===== src/rtl/pwm_channel_pkg.sv =====
// Shared constants and helpers for the PWM channel and its prescaler.
// The default WIDTH/CLK_DIV live here so the rgb mixer can reuse them.
package pwm_channel_pkg;

    localparam int DEF_WIDTH   = 8;
    localparam int DEF_CLK_DIV = 1;

    // A divide-by-1 prescaler still keeps a one-bit counter so the port list never collapses.
    function automatic int div_cnt_width(input int clk_div);
        return (clk_div > 1) ? $clog2(clk_div) : 1;
    endfunction

endpackage


===== src/rtl/pwm_prescaler.sv =====
// Clock prescaler: emits one tick every CLK_DIV enabled clk cycles.
module pwm_prescaler
    import pwm_channel_pkg::*;
#(
    parameter int CLK_DIV = DEF_CLK_DIV
) (
    input  logic clk,
    input  logic reset_n,
    input  logic en,
    output logic tick
);

    localparam int            DW   = div_cnt_width(CLK_DIV);
    localparam logic [DW-1:0] LAST = DW'(CLK_DIV - 1);

    logic [DW-1:0] div_cnt_q;
    logic [DW-1:0] div_cnt_d;

    assign tick = en && (div_cnt_q == LAST);

    // Disabling clears the phase so a re-enabled channel starts on a clean tick boundary.
    always_comb begin
        div_cnt_d = div_cnt_q;
        if (!en || tick) begin
            div_cnt_d = '0;
        end else begin
            div_cnt_d = div_cnt_q + DW'(1);
        end
    end

    always_ff @(posedge clk or negedge reset_n) begin
        if (!reset_n) begin
            div_cnt_q <= '0;
        end else begin
            div_cnt_q <= div_cnt_d;
        end
    end

endmodule


===== src/rtl/pwm_channel.sv =====
// One LED colour PWM channel: period counter, shadow duty register and compare.
// Build option PWM_GAMMA_EN selects a square-law duty curve instead of a linear one.
module pwm_channel
    import pwm_channel_pkg::*;
#(
    parameter int WIDTH   = DEF_WIDTH,
    parameter int CLK_DIV = DEF_CLK_DIV
) (
    input  logic             clk,
    input  logic             reset_n,
    input  logic             en,
    input  logic [WIDTH-1:0] duty,
    output logic             pwm_out,
    output logic             period_start,
    output logic [WIDTH-1:0] duty_active
);

    localparam logic [WIDTH-1:0] MAX      = {WIDTH{1'b1}};
    localparam logic [WIDTH-1:0] LAST_CNT = {{(WIDTH-1){1'b1}}, 1'b0};

`ifdef PWM_GAMMA_EN
    // (d*d + MAX) >> WIDTH: rounds so that 0 and MAX map onto themselves.
    function automatic logic [WIDTH-1:0] map_level(input logic [WIDTH-1:0] d);
        logic [2*WIDTH-1:0] sq;
        sq = {{WIDTH{1'b0}}, d} * {{WIDTH{1'b0}}, d} + {{WIDTH{1'b0}}, MAX};
        return sq[2*WIDTH-1:WIDTH];
    endfunction
`else
    function automatic logic [WIDTH-1:0] map_level(input logic [WIDTH-1:0] d);
        return d;
    endfunction
`endif

    logic             tick;
    logic             wrap;
    logic [WIDTH-1:0] cnt_q;
    logic [WIDTH-1:0] cnt_d;
    logic [WIDTH-1:0] duty_active_q;
    logic [WIDTH-1:0] duty_active_d;
    logic             pwm_out_q;
    logic             pwm_out_d;
    logic             period_start_q;
    logic             period_start_d;

    pwm_prescaler #(
        .CLK_DIV (CLK_DIV)
    ) u_prescaler (
        .clk     (clk),
        .reset_n (reset_n),
        .en      (en),
        .tick    (tick)
    );

    assign wrap = tick && (cnt_q == LAST_CNT);

    always_comb begin
        cnt_d = cnt_q;
        if (!en) begin
            cnt_d = '0;
        end else if (wrap) begin
            cnt_d = '0;
        end else if (tick) begin
            cnt_d = cnt_q + WIDTH'(1);
        end
    end

    // The shadow only follows duty at a wrap, or continuously while idle so the
    // first enabled period already uses the requested level.
    always_comb begin
        duty_active_d = duty_active_q;
        if (!en || wrap) begin
            duty_active_d = map_level(duty);
        end
    end

    always_comb begin
        pwm_out_d      = en && (cnt_q < duty_active_q);
        period_start_d = wrap;
    end

    always_ff @(posedge clk or negedge reset_n) begin
        if (!reset_n) begin
            cnt_q          <= '0;
            duty_active_q  <= '0;
            pwm_out_q      <= 1'b0;
            period_start_q <= 1'b0;
        end else begin
            cnt_q          <= cnt_d;
            duty_active_q  <= duty_active_d;
            pwm_out_q      <= pwm_out_d;
            period_start_q <= period_start_d;
        end
    end

    assign pwm_out      = pwm_out_q;
    assign period_start = period_start_q;
    assign duty_active  = duty_active_q;

endmodule


===== config.mk =====
export PLATFORM = ihp-sg13g2
export DESIGN_NAME = pwm_channel
export DESIGN_NICKNAME = d
export VERILOG_FILES = /design/src/rtl/pwm_channel_pkg.sv /design/src/rtl/pwm_prescaler.sv /design/src/rtl/pwm_channel.sv
export SDC_FILE = /design/constraint.sdc
export NUM_CORES = 1
export LEC_CHECK = 0
export BUFFER_PORTS_ARGS = -buffer_cell sg13g2_buf_1
export CAP_MARGIN = 5
export CORE_AREA = 24 24 87 90
export DETAILED_ROUTE_END_ITERATION = 12
export DIE_AREA = 0 0 111 114
export HOLD_SLACK_MARGIN = 0.15
export PLACE_DENSITY = 0.65
export SYNTH_ARGS = -nofsm -noshare
export SYNTH_HDL_FRONTEND = slang
export SYNTH_SLANG_ARGS = --single-unit
export TNS_END_PERCENT = 10

===== constraint.sdc =====
create_clock -name clk -period 2.94 [get_ports clk]
set_input_delay 0.294 -clock clk [delete_from_list [all_inputs] [get_ports clk]]
set_output_delay 0.294 -clock clk [all_outputs]
set_load 0.005 [all_outputs]

==> results of run 1 <==
[cells in the final DEF (no fill, tap or decap)]
cell | netlist | layout
a21oi_1 | 3 | 3
a221oi_1 | 1 | 1
a22oi_1 | 1 | 1
and2_1 | 1 | 1
and3_1 | 1 | 1
buf_1 | 0 | 24
buf_2 | 0 | 5
dfrbpq_1 | 18 | 18
inv_1 | 5 | 7
mux2_1 | 2 | 2
mux2_2 | 6 | 6
nand2_1 | 3 | 3
nand2b_1 | 9 | 9
nand3_1 | 3 | 3
nand3b_1 | 1 | 1
nand4_1 | 3 | 3
nor2_1 | 6 | 6
nor2b_1 | 6 | 6
nor3_1 | 2 | 2
nor4_2 | 1 | 1
o21ai_1 | 3 | 3
xnor2_1 | 5 | 5
xor2_1 | 2 | 2
[worst max-delay path: stages, from the launching register on]
cell	delay [ns]
dfrbpq_1	0.26
nand4_1	0.19
nor4_2	0.17
nand2b_1	0.17
buf_1	0.19
mux2_2	0.21
[logic make-up (layout without fill, tap and decap cells)]
logic type,after synthesis,in the layout,share of synthesized area
and+or+nand+nor,36,36,0.203
DFF,18,18,0.534
AOI/OAI and AO/OA,8,8,0.0483
muxes,8,8,0.0945
xor gates and xnor gates,7,7,0.0615
buffers and inverters,7,36,0.0582
[report_power, final]
part | total, uW | switching (uW) | internal, uW
logic | 40.9 | 17.9 | 23.0
clock network | 86.3 | 50.5 | 35.7
registers | 353 | 9.46 | 343
total | 480 | 77.8 | 402
[stage by stage]
stage	worst slack (ns)	utilization
floorplan	1.88	-
global placement	1.70	0.462
detailed placement	1.63	0.462
CTS	1.62	0.477
global route	1.54	0.477
finish	1.63	0.477
[cell usage after synthesis, drive strengths merged]
cell    instances  area, sq um
nand2           3         21.8
a22oi           1         10.8
o21ai           3         27.2
nor3            2         18.1
and3            1         12.7
buf             2         68.9
dfrbpq         18          882
nand3b          1         12.7
a221oi          1         14.5
a21oi           3         27.2
nor2            6         43.5
nand4           3         32.7
and2            1         9.07
xnor2           5         72.6
inv             5         27.2
nand3           3         27.2
nor2b           6         54.4
xor2            2         29.0
nor4            1         21.8
nand2b          9         81.6
mux2            8          156
[cell type report]
class                           count  area (sq um)  area share
Timing Repair Buffer               24           174      0.0961
Clock buffer                        5          45.4      0.0250
Inverter                            5          27.2      0.0150
Multi-Input combinational cell     59           673       0.371
Clock inverter                      2          10.9     0.00601
Sequential cell                    18           882       0.486
[metal layers]
layer | vias up | track usage | share of wire
Metal4 | 0 | 0 | 0.013
Metal3 | 6 | 0.0469 | 0.43
Metal5 | - | 0 | 0
Metal1 | 355 | - | -
Metal2 | 255 | 0.0845 | 0.56
[registers in the layout, indices dropped and copies added, names as in the netlist]
| signal | count |
|---|---|
| cnt_q | 8 |
| duty_active | 8 |
| period_start | 1 |
| pwm_out | 1 |
[path summary, 6_finish.rpt]
kind	endpoint	depth (start not counted)
max	duty_active[1]	5
min	duty_active[6]	2
max reg2reg	duty_active[1]	5
min reg2reg	cnt_q[0]	1
max in group asynchronous	cnt_q[1]	2
min in group asynchronous	cnt_q[6]	1
==> flow_metrics.tcl, run 1 <==
set metrics [dict create \
    fillers 227 \
    grt_start_max_net_pins 9 \
    grt_pass1_vias 660 \
    synth.avg_cell_area_sq_um 19.7 \
    syn2layout_area_growth_pct 9.78 \
    drt_drc_violations_left 0 \
    clkTransAtPathRegs_ns 0.05 \
    ys_ff_latch 18 \
    cts_tree "done" \
    yosys_warnings 1 \
    power_uw 480 \
    crit_required_ns 3.01 \
    clock_latency_ns 0.18 \
    die_w_um 111 \
    status "completed" \
    grt_setup_unrepaired "no" \
    gp_congestion 0.509 \
    ctsLongestPathBuffers 2 \
    drv_cap 0 \
    power_density_nw_per_um2 265 \
    placedCellCount 106 \
    hold_slack_ns 0.293 \
    ir_drop_mv 1.99 \
    vias_per_cell 5.45 \
    p_leak_uw 0.130 \
    startpoint_type "flip-flop" \
    grt.overflow.total 0 \
    hold_path.class "in2reg" \
    yosysSeqAreaShare 0.534 \
    io_buffers 20 \
    synth_cells 84 \
    wl_metal3_mm 1.11 \
    instances_no_fill 113 \
    netlist_area_sq_um 1650 \
    antenna_cells 0 \
    endpoint_kind "flip-flop" \
    io_pins 21 \
    cts_resized 0 \
    worstPathArrival_ns 1.38 \
    fin_tns_setup_ns 0 \
    startpoint "cnt_q[3]" \
    die_area_sq_um 12700 \
    report.final.slew_viol_count 0 \
    metal2_length_mm 1.45 \
    n_tap_cell 0 \
    grt_antenna_before_repair 0 \
    detailroute.wirelength.metal4_um 35 \
    drt_pre_antenna_iters 4 \
    r2r_slack_ns 1.63 \
    vias 616 \
    reg2reg_from "cnt_q[3]" \
    cts_root_buffer "buf_2" \
    h-tree-depth 2 \
    finalSetupViolations 0 \
    syn_nets 95 \
    rows 16 \
    slew_headroom 0.919 \
    finalNetCount 124 \
    clock-sinks 18 \
    cts_post_setup_buffers_inserted 0 \
    placed_area_sq_um 1760 \
    drt_iter0_drc 29 \
    ys_types 23 \
    ctsHoldBuffers 0 \
    min_from "duty[6]" \
    wl_mm 2.60 \
    post_drt_wl_per_cell_um 23.0 \
    cts_buffers 5 \
    worst_pin_slew_ns 0.203 \
    drive_gt1_frac 0.106 \
    fmax_ghz 0.763 \
    drtAntennaViolNets 0 \
    core_sq_um 3800 \
    drv_fanout 0 \
    critical_path_class "reg2reg" \
    fin_crit_ns 1.31 \
    final_hold_viol_count 0 \
    dpl.hpwl_mm 2.15 \
    start_util 0.434 \
    track_usage 0.0316 \
    clock_skew_ns 0.00335 \
    cp_max_fo 8 \
    period_share 0.446 \
    grt_pass1_wl_mm 4.16 \
    die_h_um 114 \
    stdcell_area_sq_um 1810 \
]
No activity file was read; power rests on OpenSTA's default activity.
==> run 2: changes to the inputs <==
Settings changed: PLACE_DENSITY 0.65 to 0.68.
Clock period 2.94 ns to 1.2 ns, I/O delays scaled along.
==> run 2 against run 1 <==
Effect of this change: register-to-register slack lost 1.6 ns; design area grew 12%; critical path depth unchanged; final cell count is 14% higher; hold slack improved by 0.060 ns; non-clock buffer count is 16 higher; wire length up 14%; fmax up 16%; critical path type unchanged.
==> flow_metrics.tcl, run 2 (synthesis results as in run 1) <==
set metrics [dict create \
    hold_slack_ns 0.353 \
    r2r_cells 5 \
    r2r_slack_ns 0.07 \
    max_stage_delay_ns 0.24 \
    die_h_um 114 \
    h-tree-depth 2 \
    cp_slowest_cell "dfrbpq_1" \
    final_hold_viol_count 0 \
    min_from "duty_active[6]" \
    grt_pass1_vias 752 \
    status "completed" \
    core_sq_um 3800 \
    cts_buffers 5 \
    vias_per_cell 5.54 \
    ir_drop_mv 2.61 \
    clock_skew_ns 0.00731 \
    reg2reg_from "cnt_q[6]" \
    p_leak_uw 0.118 \
    drv_cap 0 \
    endpoint_kind "flip-flop" \
    gp_congestion 0.509 \
    antenna_cells 0 \
    finalSetupViolations 0 \
    start_util 0.434 \
    wl_metal3_mm 1.19 \
    cts_tree "done" \
    grt_start_max_net_pins 9 \
    placedCellCount 111 \
    vias 715 \
    fmax_ghz 0.886 \
    crit_family "simple AND/OR/NAND/NOR gates" \
    grt_antenna_before_repair 0 \
    drt_pre_antenna_iters 4 \
    final_common_cell "buf_1" \
    hold_path.class "reg2reg" \
    clkTransAtPathRegs_ns 0.06 \
    instances_no_fill 129 \
    dr.max_layer_used "Metal4" \
    startpoint_type "flip-flop" \
    critical_path_class "reg2reg" \
    hold_path_end "duty_active[6]" \
    most-common-layout-cells "buf_1, dfrbpq_1, dlygate4sd3_1, nand2b_1, inv_1" \
    die_w_um 111 \
    fin_crit_ns 1.13 \
    dpl.hpwl_mm 2.21 \
    power_uw 1210 \
    wl_mm 2.95 \
    io_pins 21 \
    post_drt_wl_per_cell_um 22.9 \
    cts_root_buffer "buf_2" \
    cp_max_fo 8 \
    slew_headroom 0.909 \
    finalNetCount 140 \
    period_share 0.940 \
    drt_drc_violations_left 0 \
    drive_gt1_frac 0.109 \
    n_tap_cell 0 \
    r2r_end "duty_active[4]" \
    detailroute.wirelength.metal4_um 89 \
    clock_latency_ns 0.19 \
    drt_iter0_drc 33 \
    syn2layout_area_growth_pct 22.9 \
    holdPathStages 1 \
    ctsLongestPathBuffers 2 \
    drv_fanout 0 \
    track_usage 0.0351 \
    worst_pin_slew_ns 0.228 \
    path_buf_inv 1 \
    metal2_length_mm 1.67 \
    power_density_nw_per_um2 595 \
    rows 16 \
    worstPathArrival_ns 1.21 \
    io_buffers 20 \
    fin_tns_setup_ns 0 \
    clock-sinks 18 \
    grt.overflow.total 0 \
    report.final.slew_viol_count 0 \
    drtAntennaViolNets 0 \
    crit_required_ns 1.28 \
    grt_pass1_wl_mm 4.72 \
    postLayoutCoreUtil 0.533 \
    critical_path.cell_chain "nand4_1 -> nor4_2 -> nand2b_1 -> buf_4 -> mux2_2" \
    die_area_sq_um 12700 \
]
run 2: final cells by class:
cell class                      instances  area (sq um)
Sequential cell                        18           882
Clock buffer                            5          45.4
Inverter                                5          27.2
Clock inverter                          2          10.9
Fill cell                             231          1770
Timing Repair Buffer                   40           390
Multi-Input combinational cell         59           673
run 2: timing repair:
action                     in CTS  in global routing
setup buffers                   0                  1
setup endpoints to repair       0                 11
hold buffers                   10                  0
resized for setup               0                  2
hold endpoints to repair       11                  0
run 2: worst max path at each step:
stage / start / to / slack [ns] / depth (start not counted)
floorplan: cnt_q[3] / duty_active[6] / 0.14 / 6
global placement: cnt_q[6] / duty_active[0] / 0.10 / 5
detailed placement: cnt_q[6] / duty_active[4] / 0.04 / 5
CTS: cnt_q[6] / duty_active[2] / 0.02 / 5
global route: cnt_q[6] / cnt_q[1] / -0.03 / 6
finish: cnt_q[6] / duty_active[4] / 0.07 / 5
run 2: per-layer routing:
| metal | track usage | vias to the layer above |
|---|---|---|
| Metal1 | - | 387 |
| Metal2 | 0.0945 | 315 |
| Metal3 | 0.0517 | 13 |
| Metal4 | 0 | 0 |
| Metal5 | 0 | - |
run 2: metrics by stage:
step | setup WS (ns) | area, sq um
2_1_floorplan | 0.138 | 1650
3_3_place_gp | 0.103 | 1790
3_5_place_dp | 0.0395 | 1790
4_1_cts | 0.0240 | 2010
5_1_grt | -0.0258 | 2030
6_report | 0.0717 | 2030
run 2: where the power goes:
group / internal, uW / switching [uW]
Sequential: 841 / 22.9
Combinational: 76.3 / 47.9
Clock: 87.6 / 131
Total: 1000 / 201
==> run 3: changes to the inputs <==
Settings changed: PLACE_DENSITY 0.68 to 0.65.
Clock period 1.2 ns to 1.1 ns, I/O delays scaled along.
==> run 3 against run 2 <==
Effect of this change: global-route usage fell by 0.22 points; sequential power rose by 8.9%; design area rose by 0.63%; combinational power rose by 11%; setup slack got worse by 0.032 ns; sequential cell count did not move; via count fell by 5.3%; critical path type unchanged; highest routed layer unchanged.
==> flow_metrics.tcl, run 3 (synthesis results as in run 1) <==
set metrics [dict create \
    setup_slack_ns 0.0397 \
    worst_pin_slew_ns 0.210 \
    startpoint_type "flip-flop" \
    drv_fanout 0 \
    hold_path.class "in2async" \
    crit_required_ns 1.16 \
    fmax_ghz 0.943 \
    finalNetCount 141 \
    antenna_cells 0 \
    report.final.slew_viol_count 0 \
    core_sq_um 3800 \
    dpl.hpwl_mm 2.20 \
    wl_metal3_mm 1.17 \
    ir_drop_mv 4.07 \
    p_leak_uw 0.121 \
    h-tree-depth 2 \
    drt_drc_violations_left 0 \
    vias 677 \
    io_pins 21 \
    metal2_length_mm 1.55 \
    drt_iter0_drc 46 \
    dp_slack_ns 0.0583 \
    critical_path_class "reg2reg" \
    drv_cap 0 \
    final_hold_viol_count 0 \
    drt_pre_antenna_iters 4 \
    instances_no_fill 130 \
    gp_congestion 0.524 \
    slew_headroom 0.916 \
    r2r_cells 5 \
    drtAntennaViolNets 0 \
    cts_root_buffer "buf_2" \
    drive_gt1_frac 0.108 \
    ctsLongestPathBuffers 2 \
    track_usage 0.0329 \
    detailroute.wirelength.metal4_um 42 \
    grt_antenna_before_repair 0 \
    clkTransAtPathRegs_ns 0.06 \
    finalSetupViolations 0 \
    cp_max_fo 5 \
    endpoint_kind "flip-flop" \
    grt_pass1_wl_mm 4.51 \
    worstPathArrival_ns 1.12 \
    grt.overflow.total 0 \
    start_util 0.434 \
    period_share 0.964 \
    cts_resized 0 \
    die_w_um 111 \
    grt_start_max_net_pins 9 \
    wl_mm 2.76 \
    most-common-layout-cells "buf_1, dfrbpq_1, nand2b_1, dlygate4sd3_1, inv_1" \
    clock_skew_ns 0.0139 \
    syn2layout_area_growth_pct 23.6 \
    grt_pass1_vias 715 \
    n_tap_cell 0 \
    status "completed" \
    fin_tns_setup_ns 0 \
    cts_buffers 5 \
    power_density_nw_per_um2 642 \
    vias_per_cell 5.21 \
    placedCellCount 113 \
    cts_tree "done" \
    clock_latency_ns 0.18 \
    final_common_cell "buf_1" \
    io_buffers 20 \
    postLayoutCoreUtil 0.537 \
    die_h_um 114 \
    rows 16 \
    fin_crit_ns 1.06 \
    clock-sinks 18 \
    post_drt_wl_per_cell_um 21.2 \
    die_area_sq_um 12700 \
]
## run 3: cell count changes in the layout (fill, tap and decap cells not counted), sizes merged
cell and delta:
buf +2, dlygate4sd3 -1
## run 3: report_power, final
group          internal, uW  switching (uW)
clock                  95.7             136
combinational          84.8            52.7
sequential              917            23.9
total                  1100             213
## run 3: worst max-delay path, stage by stage (launching register included)
cell	delay, ns
dfrbpq_1	0.19
nand4_1	0.16
nor4_2	0.15
nand2b_1	0.13
buf_4	0.12
mux2_2	0.17
## run 3: what timing repair did
| action | CTS | global route |
|---|---|---|
| hold buffers | 9 | 0 |
| hold endpoints to repair | 9 | 0 |
| setup endpoints to repair | 0 | 3 |
| setup buffers | 0 | 1 |
## run 3: path summary, 6_finish.rpt
path                                        to  slack, ns           start
min in group clk                duty_active[5]       0.35  duty_active[5]
worst max register to register  duty_active[1]       0.04        cnt_q[4]
max in group asynchronous             cnt_q[3]       0.64         reset_n
worst min-delay path                  cnt_q[7]       0.18         reset_n
worst min register to register  duty_active[5]       0.35  duty_active[5]
worst max-delay path            duty_active[1]       0.04        cnt_q[4]
## run 3: metal layers
layer,track usage,up-vias,share of wire
Metal1,-,388,-
Metal2,0.0872,278,0.56
Metal3,0.0494,11,0.42
Metal4,0,0,0.015
Metal5,0,-,0
## run 3: through the flow
step | power, uW | hold WS (ns) | area (sq um)
final | 1310 | 0.182 | 2040
after global routing | 1360 | 0.179 | 2040
after CTS | 1320 | 0.176 | 2030
after detailed placement | 1080 | 0.302 | 1830
after global placement | 1070 | 0.300 | 1830
after floorplan | 1030 | 0.197 | 1650
## run 3: layout make-up
| cell class | instances | area, sq um |
|---|---|---|
| flip-flops and latches | 18 | 882 |
| clock buffers | 5 | 45.4 |
| clock inverters | 2 | 10.9 |
| fillers | 215 | 1760 |
| repair buffers | 41 | 403 |
| multi-input cells | 59 | 673 |
| inverters | 5 | 27.2 |
